## src/rtl/mem_port_arbiter.sv

```systemverilog
// Arbitrates one single-ported memory between the fetch (IF) and load/store (LS) ports.
// One transaction in flight, round-robin on contention, watchdog-forced error completion.
module mem_port_arbiter #(
    parameter int unsigned TIMEOUT_CYCLES = 64,
    parameter int unsigned CNT_W = ($clog2(TIMEOUT_CYCLES + 1) > 0) ? $clog2(TIMEOUT_CYCLES + 1) : 1
) (
    input  logic        clk,
    input  logic        rst_n,

    input  logic        if_req,
    input  logic [31:0] if_addr,
    output logic        if_gnt,
    output logic        if_rvalid,
    output logic [31:0] if_rdata,
    output logic        if_err,

    input  logic        ls_req,
    input  logic        ls_we,
    input  logic [31:0] ls_addr,
    input  logic [31:0] ls_wdata,
    input  logic [3:0]  ls_wstrb,
    output logic        ls_gnt,
    output logic        ls_rvalid,
    output logic [31:0] ls_rdata,
    output logic        ls_err,

    output logic        mem_req,
    output logic        mem_we,
    output logic [31:0] mem_addr,
    output logic [31:0] mem_wdata,
    output logic [3:0]  mem_wstrb,
    input  logic        mem_ready,
    input  logic        mem_rvalid,
    input  logic [31:0] mem_rdata,

    output logic        busy
);

    localparam logic        WD_EN    = (TIMEOUT_CYCLES != 0);
    localparam int unsigned CNT_LAST = (TIMEOUT_CYCLES != 0) ? TIMEOUT_CYCLES - 1 : 0;
    localparam logic        OWN_IF   = 1'b0;
    localparam logic        OWN_LS   = 1'b1;

    typedef enum logic [1:0] {
        ST_IDLE = 2'd0,
        ST_REQ  = 2'd1,
        ST_WAIT = 2'd2
    } state_e;

    typedef struct packed {
        logic        we;
        logic [31:0] addr;
        logic [31:0] wdata;
        logic [3:0]  wstrb;
    } mem_cmd_t;

    state_e           r_state;
    state_e           w_state_nxt;
    logic             r_owner;
    logic             r_last_owner;
    logic             r_mem_req;
    mem_cmd_t         r_cmd;
    mem_cmd_t         w_cmd_nxt;
    logic [CNT_W-1:0] r_cnt;

    logic             w_any_req;
    logic             w_pick_ls;
    logic             w_complete;
    logic             w_timeout;
    logic             w_resp;
    logic [31:0]      w_rdata;

    // On contention the port that did not own the previous transaction wins
    assign w_any_req  = if_req | ls_req;
    assign w_pick_ls  = ls_req & (~if_req | (r_last_owner == OWN_IF));
    assign w_complete = (r_state == ST_WAIT) & mem_rvalid;
    assign w_timeout  = WD_EN & (r_state != ST_IDLE) & (r_cnt == CNT_W'(CNT_LAST)) & ~w_complete;
    assign w_resp     = rst_n & (w_complete | w_timeout);
    assign w_rdata    = (w_complete & ~r_cmd.we) ? mem_rdata : 32'h0;

    // Command captured from the winning port; fetches are always reads
    always_comb begin
        w_cmd_nxt = '0;
        if (w_pick_ls) begin
            w_cmd_nxt.we    = ls_we;
            w_cmd_nxt.addr  = ls_addr;
            w_cmd_nxt.wdata = ls_wdata;
            w_cmd_nxt.wstrb = ls_we ? ls_wstrb : 4'b0000;
        end else begin
            w_cmd_nxt.addr  = if_addr;
        end
    end

    always_ff @(posedge clk) begin
        if (!rst_n) begin
            r_state <= ST_IDLE;
        end else begin
            r_state <= w_state_nxt;
        end
    end

    always_comb begin
        w_state_nxt = r_state;
        case (r_state)
            ST_IDLE: begin
                if (w_any_req) begin
                    w_state_nxt = ST_REQ;
                end
            end
            ST_REQ: begin
                if (w_timeout) begin
                    w_state_nxt = ST_IDLE;
                end else if (mem_ready) begin
                    w_state_nxt = ST_WAIT;
                end
            end
            ST_WAIT: begin
                if (w_complete || w_timeout) begin
                    w_state_nxt = ST_IDLE;
                end
            end
            default: w_state_nxt = ST_IDLE;
        endcase
    end

    // Latched command, ownership and watchdog counter
    always_ff @(posedge clk) begin
        if (!rst_n) begin
            r_owner      <= OWN_IF;
            r_last_owner <= OWN_IF;
            r_mem_req    <= 1'b0;
            r_cmd        <= '0;
            r_cnt        <= '0;
        end else begin
            case (r_state)
                ST_IDLE: begin
                    if (w_any_req) begin
                        r_owner   <= w_pick_ls ? OWN_LS : OWN_IF;
                        r_cmd     <= w_cmd_nxt;
                        r_cnt     <= '0;
                        r_mem_req <= 1'b1;
                    end
                end
                ST_REQ: begin
                    r_cnt <= r_cnt + CNT_W'(1);
                    if (w_timeout || mem_ready) begin
                        r_mem_req    <= 1'b0;
                        r_last_owner <= r_owner;
                    end
                end
                ST_WAIT: begin
                    r_cnt <= r_cnt + CNT_W'(1);
                    if (w_timeout) begin
                        r_last_owner <= r_owner;
                    end
                end
                default: begin
                    r_mem_req <= 1'b0;
                end
            endcase
        end
    end

    // Grants and responses are combinational and suppressed while reset is held
    always_comb begin
        if_gnt    = 1'b0;
        ls_gnt    = 1'b0;
        if_rvalid = 1'b0;
        ls_rvalid = 1'b0;
        if_err    = 1'b0;
        ls_err    = 1'b0;
        if_rdata  = 32'h0;
        ls_rdata  = 32'h0;
        if (rst_n && (r_state == ST_IDLE) && w_any_req) begin
            if (w_pick_ls) begin
                ls_gnt = 1'b1;
            end else begin
                if_gnt = 1'b1;
            end
        end
        if (w_resp) begin
            if (r_owner == OWN_LS) begin
                ls_rvalid = 1'b1;
                ls_err    = ~w_complete;
                ls_rdata  = w_rdata;
            end else begin
                if_rvalid = 1'b1;
                if_err    = ~w_complete;
                if_rdata  = w_rdata;
            end
        end
    end

    assign mem_req   = r_mem_req;
    assign mem_we    = r_cmd.we;
    assign mem_addr  = r_cmd.addr;
    assign mem_wdata = r_cmd.wdata;
    assign mem_wstrb = r_cmd.wstrb;
    assign busy      = (r_state != ST_IDLE);

endmodule

```

## config.mk

```make
export PLATFORM = ihp-sg13g2
export DESIGN_NAME = mem_port_arbiter
export DESIGN_NICKNAME = d
export VERILOG_FILES = /design/src/rtl/mem_port_arbiter.sv
export SDC_FILE = /design/constraint.sdc
export NUM_CORES = 1
export LEC_CHECK = 0
export BUFFER_PORTS_ARGS = -buffer_cell sg13g2_buf_2
export CELL_PAD_IN_SITES_DETAIL_PLACEMENT = 2
export CELL_PAD_IN_SITES_GLOBAL_PLACEMENT = 2
export CORE_MARGIN = 30
export CORE_UTILIZATION = 29
export DETAILED_ROUTE_END_ITERATION = 8
export GPL_TIMING_DRIVEN = 0
export PLACE_DENSITY = 0.94
export SYNTH_ARGS = -nofsm -noshare
export SYNTH_HDL_FRONTEND = slang
export SYNTH_SLANG_ARGS = --single-unit
```

## constraint.sdc

```tcl
create_clock -name clk -period 2.9 [get_ports clk]
set_input_delay 0.29 -clock clk [delete_from_list [all_inputs] [get_ports clk]]
set_output_delay 0.29 -clock clk [all_outputs]
set_load 0.005 [all_outputs]
```

==> results.yml, run 1 <==
drt:
  finalWirelength_um: 34800
  drc_errors: 0
  vias: 5403
  drtIter0Drc: 201
  ant_nets: 0
  wl_per_cell_um: 33.1
  vias_per_cell: 5.14
  first_pass_iters: 6
global_routing:
  antenna_found_initial: 0
  grt_pass1_wl_um: 49700
  grt_util_all_layers_pct: 8.44
  grt_pass1_vias: 6020
  grt_max_degree: 17
  overflow: 0
worst_setup_path:
  crit_chain: "buf_4, buf_1, nor2_2, inv_4, nor2_2, buf_8, buf_8, buf_1, nand2_1, a21oi_1, buf_2"
  crit_type: "reg -> out"
  r2r_cells: 10
  path_max_fanout: 8
  start_kind: "flip-flop"
  cp-end-kind: "primary output"
  critPathArrivalTime_ns: 1.70
  cp_slowest_cell: "nor2_2"
  max_stage_delay_ns: 0.22
  cp_data_required_time_ns: 2.61
cts:
  clk_latency_ns: 0.30
  cts_tree: "built"
  cts_resized: 0
  cts_setup_buffers: 0
  clkSinkCount: 81
  htreeDepth: 4
  cts_root_buf: "buf_8"
  hold_buffers: 0
  clk_pin_slew_worst_paths_ns: 0.03
  cts-buffers-inserted: 17
  cts_buffer_depth: 2
logic_synthesis:
  avgSynthCellArea_um2: 13.9
  synth.distinct_cells: 35
  netlist_area_um2: 8620
  synth-seq-cells: 81
  synth_cells: 618
  ys_seq_area_share_pct: 46.0
  yosysWarnings: 1
sta:
  drv_slew: 0
  worstMarginPinSlew_ns: 0.336
  setup_violations: 0
  finalSetupTns_ns: 0
  fin_crit_sh_pct: 68.5
  rsz0062_at_grt: "false"
  max-slew-margin-rel_pct: 86.6
  finalHoldViolations: 0
  skew_ns: 0.00765
  period_minus_slack_ns: 1.99
  final.setup.worst_slack_ns: 0.914
  max_freq_mhz: 503
  drv_fanout: 1
floorplan:
  pin_count: 280
  die_area_um2: 54000
  die_w_um: 232
  start_util_pct: 29.5
  core_um2: 29200
  die_h_um: 232
  tapCellCount: 0
  num_rows: 45
flow_run:
  max_cap_viol_count: 0
pwr:
  switchingPower_uw: 662
  p_int_mw: 2.67
  powerDensity_nw_per_um2: 259
  ir_drop_mv: 12.7
  seq_power_share_pct: 49.6
  switching_share_pct: 19.8
  combPwrFrac_pct: 13.5
  p_leak_nw: 1070
  clkPwrFrac_pct: 36.9
final_layout:
  layout.nets: 1177
  diodes: 0
  areaGrowthSynthToFinish_pct: 49.2
  drive_gt1_share_pct: 31.9
  fin_util_pct: 44.0
min_path:
  hold_depth: 3
  hold_path_class: "in -> reg"
placement:
  io_buffer_count: 277
  place_ws_ns: 1.22
  finalWeightedCongestion: 0.617
  place_hpwl_um: 29600
run_status:
  violations: "max-fanout violations"
  status: "complete, but fails checks"
## per-stage QoR
stage	cells	instance area (um2)	power, mW	hold WS, ns
6_report	1051	12900	3.34	0.162
5_1_grt	1051	12900	3.46	0.137
4_1_cts	1051	12900	3.37	0.137
3_5_place_dp	1019	12000	2.12	0.277
3_3_place_gp	975	11700	2.08	0.272
2_1_floorplan	698	9200	1.88	0.263
## synth_stat cells
library cell | instances | area (um2)
nor2_1 | 110 | 798
dfrbpq_1 | 81 | 3970
nand2_1 | 71 | 515
inv_1 | 68 | 370
nor3_1 | 68 | 617
o21ai_1 | 44 | 399
a21oi_1 | 42 | 381
and3_1 | 33 | 419
buf_1 | 21 | 152
buf_4 | 14 | 203
buf_2 | 13 | 118
a22oi_1 | 7 | 75.9
nand2b_1 | 6 | 54.4
nor2b_1 | 6 | 54.4
and2_1 | 4 | 36.3
buf_8 | 4 | 94.3
mux2_1 | 3 | 54.4
nand4_1 | 3 | 32.7
nand3_1 | 2 | 18.1
nor2_2 | 2 | 21.8
or3_2 | 2 | 29.0
a21o_1 | 1 | 12.7
a21oi_2 | 1 | 14.5
a221oi_1 | 1 | 14.5
and4_1 | 1 | 14.5
buf_16 | 1 | 45.4
inv_4 | 1 | 10.9
nand2_2 | 1 | 10.9
nand3b_1 | 1 | 12.7
nor3_2 | 1 | 16.3
nor4_1 | 1 | 10.9
or2_1 | 1 | 9.07
or2_2 | 1 | 10.9
tiehi | 1 | 7.26
xnor2_1 | 1 | 14.5
## registers in the layout, summed over array words and instances, names as in the netlist, 2 cells and up
signal     flops
r_state        2
mem_wdata     32
r_cnt          7
mem_wstrb      4
mem_addr      32
## path summary, 6_finish.rpt
path	start	end	slack (ns)
max	r_state[0]	if_gnt	0.91
max reg2reg	r_state[0]	mem_addr[21]	1.19
min reg2reg	mem_wdata[24]	mem_wdata[24]	0.28
min	ls_wdata[17]	mem_wdata[17]	0.16
## power by group through the flow
stage	clock, mW	combinational, mW	sequential [mW]
after detailed placement	0	0.451	1.67
after global placement	0	0.420	1.66
after global routing	1.30	0.502	1.66
after CTS	1.26	0.458	1.65
final	1.23	0.452	1.65
after floorplan	0	0.215	1.66
## cell families after synthesis
kind of cell / count (synthesis) / share of synthesized area, %
AO/OA/AOI/OAI: 96 / 10.4
flip-flops: 81 / 46.0
AND/OR/NAND/NOR: 314 / 31.1
buffers and inverters: 122 / 11.5
multiplexers: 3 / 0.632
other: 1 / 0.0842
XOR/XNOR: 1 / 0.168
## worst max-delay path, delay by kind of cell (launching register included)
kind | cells | cell delay [ns]
buf+inv | 7 | 0.74
simple gates | 3 | 0.40
flops | 1 | 0.17
compound gates | 1 | 0.08
## placed cells by master (no fill, tap or decap), types with 2 or more instances in the layout
cell	netlist	layout
nand2b_1	6	6
nor2_1	110	110
nand3_1	2	2
or3_2	2	2
a21oi_1	42	42
mux2_1	3	3
and2_1	4	4
nor3_1	68	68
buf_16	1	17
dfrbpq_1	81	81
buf_4	14	14
buf_2	13	290
and3_1	33	33
tiehi	1	81
buf_1	21	65
nand4_1	3	3
inv_1	68	83
nor2_2	2	2
buf_8	4	5
a22oi_1	7	7
nand2_1	71	71
nor2b_1	6	6
o21ai_1	44	44
## area by class of cell
| cell class | count | area, um2 |
|---|---|---|
| plain buffers | 53 | 613 |
| clock buffers | 17 | 749 |
| clock inverters | 15 | 81.6 |
| fillers | 2056 | 16400 |
| inverters | 69 | 381 |
| multi-input cells | 414 | 3650 |
| flip-flops and latches | 81 | 3970 |
| tie cells | 81 | 588 |
| repair buffers | 321 | 2830 |
## metal layers
layer / share of wire, % / track usage (%) / routed length [um]
Metal5: 0.035 / 0 / 12
Metal4: 1.6 / 0.217 / 564
Metal3: 44 / 13.4 / 15200
Metal2: 55 / 20.9 / 19000
Note: power is estimated with default switching activity, not from simulation.
==> inputs of run 2 (changes only) <==
--- a/config.mk
+++ b/config.mk
@@ -9,10 +9,10 @@
 export CELL_PAD_IN_SITES_DETAIL_PLACEMENT = 2
 export CELL_PAD_IN_SITES_GLOBAL_PLACEMENT = 2
 export CORE_MARGIN = 30
-export CORE_UTILIZATION = 29
+export CORE_UTILIZATION = 27
 export DETAILED_ROUTE_END_ITERATION = 8
 export GPL_TIMING_DRIVEN = 0
-export PLACE_DENSITY = 0.94
+export PLACE_DENSITY = 0.89
 export SYNTH_ARGS = -nofsm -noshare
 export SYNTH_HDL_FRONTEND = slang
 export SYNTH_SLANG_ARGS = --single-unit
==> constraint.sdc (replaced) <==
create_clock -name clk -period 2.1 [get_ports clk]
set_input_delay 0.21 -clock clk [delete_from_list [all_inputs] [get_ports clk]]
set_output_delay 0.21 -clock clk [all_outputs]
set_load 0.005 [all_outputs]
==> run 2 against run 1 <==
The flow still finishes with violations (max-fanout violations). Clock skew down 0.0045 ns. Wire length down 1.4%. Register-to-register slack worse by 0.88 ns. Utilization down 3.3 points. Via count down 1.2%. Clock power up 38%. Setup slack worse by 0.67 ns. Largest cell class unchanged. Largest power group unchanged. Highest routed layer is now Metal4.
==> results.yml, run 2 (synthesis results as in run 1) <==
pwr:
  switchingPower_uw: 914
  switching_share_pct: 19.8
  p_int_mw: 3.69
  ir_drop_mv: 4.37
  p_leak_nw: 1220
  combPwrFrac_pct: 13.5
  clkPwrFrac_pct: 36.9
  powerDensity_nw_per_um2: 358
  seq_power_share_pct: 49.6
floorplan:
  core_um2: 31600
  tapCellCount: 0
  pin_count: 280
  num_rows: 47
  die_h_um: 239
  die_w_um: 239
  start_util_pct: 27.2
  die_area_um2: 57000
cts:
  clk_latency_ns: 0.30
  cts_buffer_depth: 2
  hold_buffers: 0
  clkSinkCount: 81
  cts_tree: "built"
  clk_pin_slew_worst_paths_ns: 0.03
  cts_root_buf: "buf_8"
  cts-buffers-inserted: 17
  htreeDepth: 4
sta:
  setup_violations: 0
  fin_crit_sh_pct: 88.4
  finalSetupTns_ns: 0
  worstMarginPinSlew_ns: 0.305
  max-slew-margin-rel_pct: 87.8
  rsz0062_at_grt: "false"
  drv_fanout: 1
  finalHoldViolations: 0
  drv_slew: 0
  whs_ns: 0.0838
  skew_ns: 0.00319
  max_freq_mhz: 539
  period_minus_slack_ns: 1.86
min_path:
  hold_path_class: "in -> reg"
drt:
  first_pass_iters: 4
  drtIter0Drc: 318
  vias_per_cell: 5.07
  vias: 5336
  finalWirelength_um: 34300
  drc_errors: 0
  ant_nets: 0
  wl_per_cell_um: 32.6
global_routing:
  grt_util_all_layers_pct: 7.88
  antenna_found_initial: 0
  grt_pass1_wl_um: 49100
  grt_max_degree: 17
  overflow: 0
  grt_pass1_vias: 6005
worst_setup_path:
  crit_type: "reg -> out"
  cp_data_required_time_ns: 1.89
  path_max_fanout: 8
  start_kind: "flip-flop"
  critPathArrivalTime_ns: 1.65
  cp-end-kind: "primary output"
placement:
  io_buffer_count: 277
  dp.cells: 1019
  finalWeightedCongestion: 0.621
  place_hpwl_um: 29600
final_layout:
  drive_gt1_share_pct: 31.8
  final_cell_mix: "buf_2, nor2_1, inv_1"
  areaGrowthSynthToFinish_pct: 49.3
  fin_cells: 1052
  final_common_cell: "buf_2"
  diodes: 0
  layout.nets: 1178
flow_run:
  max_cap_viol_count: 0
run_status:
  status: "complete, but fails checks"
  violations: "max-fanout violations"
## run 2: metal layers
| metal | wire length, um | share of wire [%] | track usage [%] |
|---|---|---|---|
| Metal5 | 0 | 0 | 0 |
| Metal4 | 458 | 1.3 | 0.249 |
| Metal3 | 15300 | 45 | 12.6 |
| Metal2 | 18500 | 54 | 19.4 |
## run 2: final cells by class
class                   instances  area (um2)
tie cells                      81         588
clock buffers                  17         749
inverters                      69         381
multi-input cells             414        3650
clock inverters                15        81.6
repair buffers                322        2840
flip-flops and latches         81        3970
plain buffers                  53         613
fillers                      2259       18800
## run 2: metrics by stage
step	area [um2]	setup WS, ns	total power [mW]	utilization, %
2_1_floorplan	9200	1.08	2.59	-
3_3_place_gp	11700	0.842	2.88	37.0
3_5_place_dp	12000	0.440	2.93	38.0
4_1_cts	12900	0.127	4.65	40.7
5_1_grt	12900	0.0421	4.79	40.7
6_report	12900	0.244	4.61	40.7
## run 2: power by group through the flow
stage	clock network [mW]	registers, mW	logic (mW)
finish	1.70	2.28	0.622
global route	1.80	2.29	0.693
CTS	1.74	2.29	0.629
detailed placement	0	2.30	0.624
global placement	0	2.30	0.581
floorplan	0	2.30	0.297
## run 2: path summary, 6_finish.rpt
path	endpoint	slack, ns	start	cells after the start
max reg2reg	mem_addr[17]	0.31	r_state[0]	11
max	ls_rdata[27]	0.24	r_state[0]	9
min	mem_wdata[14]	0.08	ls_wdata[14]	3
min reg2reg	mem_wdata[25]	0.28	mem_wdata[25]	2
## run 2: worst max-delay path, stage by stage (launching register included)
cell and delay, ns:
dfrbpq_1 0.17, buf_4 0.07, buf_1 0.16, nor2b_1 0.12, and2_1 0.13, nand2_1 0.16, buf_2 0.14, buf_1 0.15
nor2_1 0.12, buf_2 0.11
## run 2: timing repair
| item | CTS | global route |
|---|---|---|
| resized for setup | 0 | 0 |
| setup buffers | 0 | 1 |
| endpoints found under the setup margin | 0 | 1 |
==> inputs of run 3 (changes only) <==
==> constraint.sdc (replaced) <==
create_clock -name clk -period 2 [get_ports clk]
set_input_delay 0.2 -clock clk [delete_from_list [all_inputs] [get_ports clk]]
set_output_delay 0.2 -clock clk [all_outputs]
set_load 0.005 [all_outputs]
==> run 3 against run 2 <==
The flow still finishes with violations (max-fanout violations). Clock-buffer cell count unchanged. Worst hold slack got worse by 0.010 ns. Largest cell class unchanged. Critical path depth increased by 1. Utilization about the same. Sequential power increased by 5%. Clock power increased by 5%. Flip-flop and latch count unchanged. Global-route usage unchanged. Critical path type unchanged. Register-to-register slack got worse by 0.09 ns. Sequential share of layout area about the same. Combinational power increased by 5.0%. Die area unchanged.
==> results.yml, run 3 (synthesis results as in run 1) <==
sta:
  period_minus_slack_ns: 1.83
  final.setup.worst_slack_ns: 0.170
  max_freq_mhz: 546
  fin_crit_sh_pct: 91.5
  drv_slew: 0
  drv_fanout: 1
  finalHoldViolations: 0
  max-slew-margin-rel_pct: 87.9
  skew_ns: 0.00340
  setup_violations: 0
  worstMarginPinSlew_ns: 0.303
final_layout:
  fin_cells: 1052
  areaGrowthSynthToFinish_pct: 49.4
  final_area_um2: 12900
  layout.nets: 1178
  multi_input_area_um2: 3650
  drive_gt1_share_pct: 32.0
  fill_cells: 2258
  final_common_cell: "buf_2"
  final_cell_mix: "buf_2, nor2_1, inv_1"
  fin_util_pct: 40.7
  diodes: 0
  regArea_um2: 3970
drt:
  drc_errors: 0
  wl_per_cell_um: 32.6
  wl_metal3_um: 15300
  drtIter0Drc: 315
  vias: 5354
  wl_metal4_um: 449
  finalWirelength_um: 34300
  ant_nets: 0
  wl_metal2_um: 18500
  first_pass_iters: 6
  vias_per_cell: 5.09
worst_setup_path:
  crit_buf_inv: 6
  path_common_cell: "buf_1"
  cp-end-kind: "primary output"
  critPathArrivalTime_ns: 1.63
  cp_data_required_time_ns: 1.80
  crit_chain: "buf_4, buf_1, nor2b_1, and2_1, nand2b_1, buf_1, buf_2, buf_1, nor2_1, buf_2"
  cp_slowest_cell: "dfrbpq_1"
  crit_type: "reg -> out"
  max_stage_delay_ns: 0.17
  critPathTopFamily: "buffers and inverters"
  start_kind: "flip-flop"
  cp_num_cells: 10
  r2r_cells: 11
  path_max_fanout: 8
cts:
  clkSinkCount: 81
  htreeDepth: 4
  cts-buffers-inserted: 17
  cts_root_buf: "buf_8"
  cts_tree: "built"
  clk_pin_slew_worst_paths_ns: 0.03
  clk_latency_ns: 0.30
  cts_buffer_depth: 2
global_routing:
  overflow: 0
  grt_util_all_layers_pct: 7.88
  antenna_found_initial: 0
  grt_pass1_vias: 6005
  grt_pass1_wl_um: 49100
  grt_max_degree: 17
floorplan:
  pin_count: 280
  die_area_um2: 57000
  start_util_pct: 27.2
  die_w_um: 239
  num_rows: 47
  tapCellCount: 0
  core_um2: 31600
  die_h_um: 239
run_status:
  status: "complete, but fails checks"
  violations: "max-fanout violations"
pwr:
  ir_drop_mv: 4.59
  p_leak_nw: 1220
  powerDensity_nw_per_um2: 376
  p_total_mw: 4.84
placement:
  io_buffer_count: 277
  place_area_um2: 12000
  place_hpwl_um: 29600
  place_ws_ns: 0.340
  finalWeightedCongestion: 0.621
  dp.cells: 1019
min_path:
  hold_path_class: "in -> reg"
  hold_depth: 3
flow_run:
  max_cap_viol_count: 0
run 3: path summary, 6_finish.rpt:
| kind | slack (ns) | startpoint | to |
|---|---|---|---|
| setup reg to reg | 0.22 | r_state[0] | mem_addr[21] |
| hold / removal | 0.07 | ls_wdata[14] | mem_wdata[14] |
| hold reg to reg | 0.28 | mem_wdata[25] | mem_wdata[25] |
| setup / recovery | 0.17 | r_state[0] | if_rdata[25] |
run 3: repair_timing:
item                                    in CTS  in global routing
endpoints found under the setup margin       0                  7
hold buffers                                 0                  0
setup buffers                                0                  1
gates resized for setup                      0                  2
hold endpoints to repair                     0                  0
run 3: per-stage QoR:
stage	hold WS, ns	TNS [ns]
floorplan	0.263	0
global placement	0.273	0
detailed placement	0.278	0
CTS	0.0533	0
global route	0.0507	-0.00203
finish	0.0736	0
run 3: layer usage:
metal / global-route usage, % / part of all wire [%]
Metal5: 0 / 0.017
Metal4: 0.249 / 1.3
Metal3: 12.6 / 45
Metal2: 19.4 / 54
run 3: power breakdown:
part / internal, mW / switching, mW
clock: 1.22 / 0.567
combinational: 0.304 / 0.349
sequential: 2.35 / 0.0441
run 3: area by class of cell:
| cell class | count | share of cell area (%) |
|---|---|---|
| clock buffer | 17 | 5.82 |
| multi-input combinational | 414 | 28.4 |
| tie | 81 | 4.57 |
| buffer | 53 | 4.76 |
| inverter | 69 | 2.96 |
| clock inverter | 15 | 0.634 |
| timing repair buffer | 322 | 22.1 |
| sequential | 81 | 30.8 |
run 3: worst reg2reg max path, delay by kind of cell, from the launching register on:
| family | cells | stage delay [ns] |
|---|---|---|
| and+or+nand+nor | 4 | 0.39 |
| buffers and inverters | 7 | 1.07 |
| DFF | 1 | 0.18 |
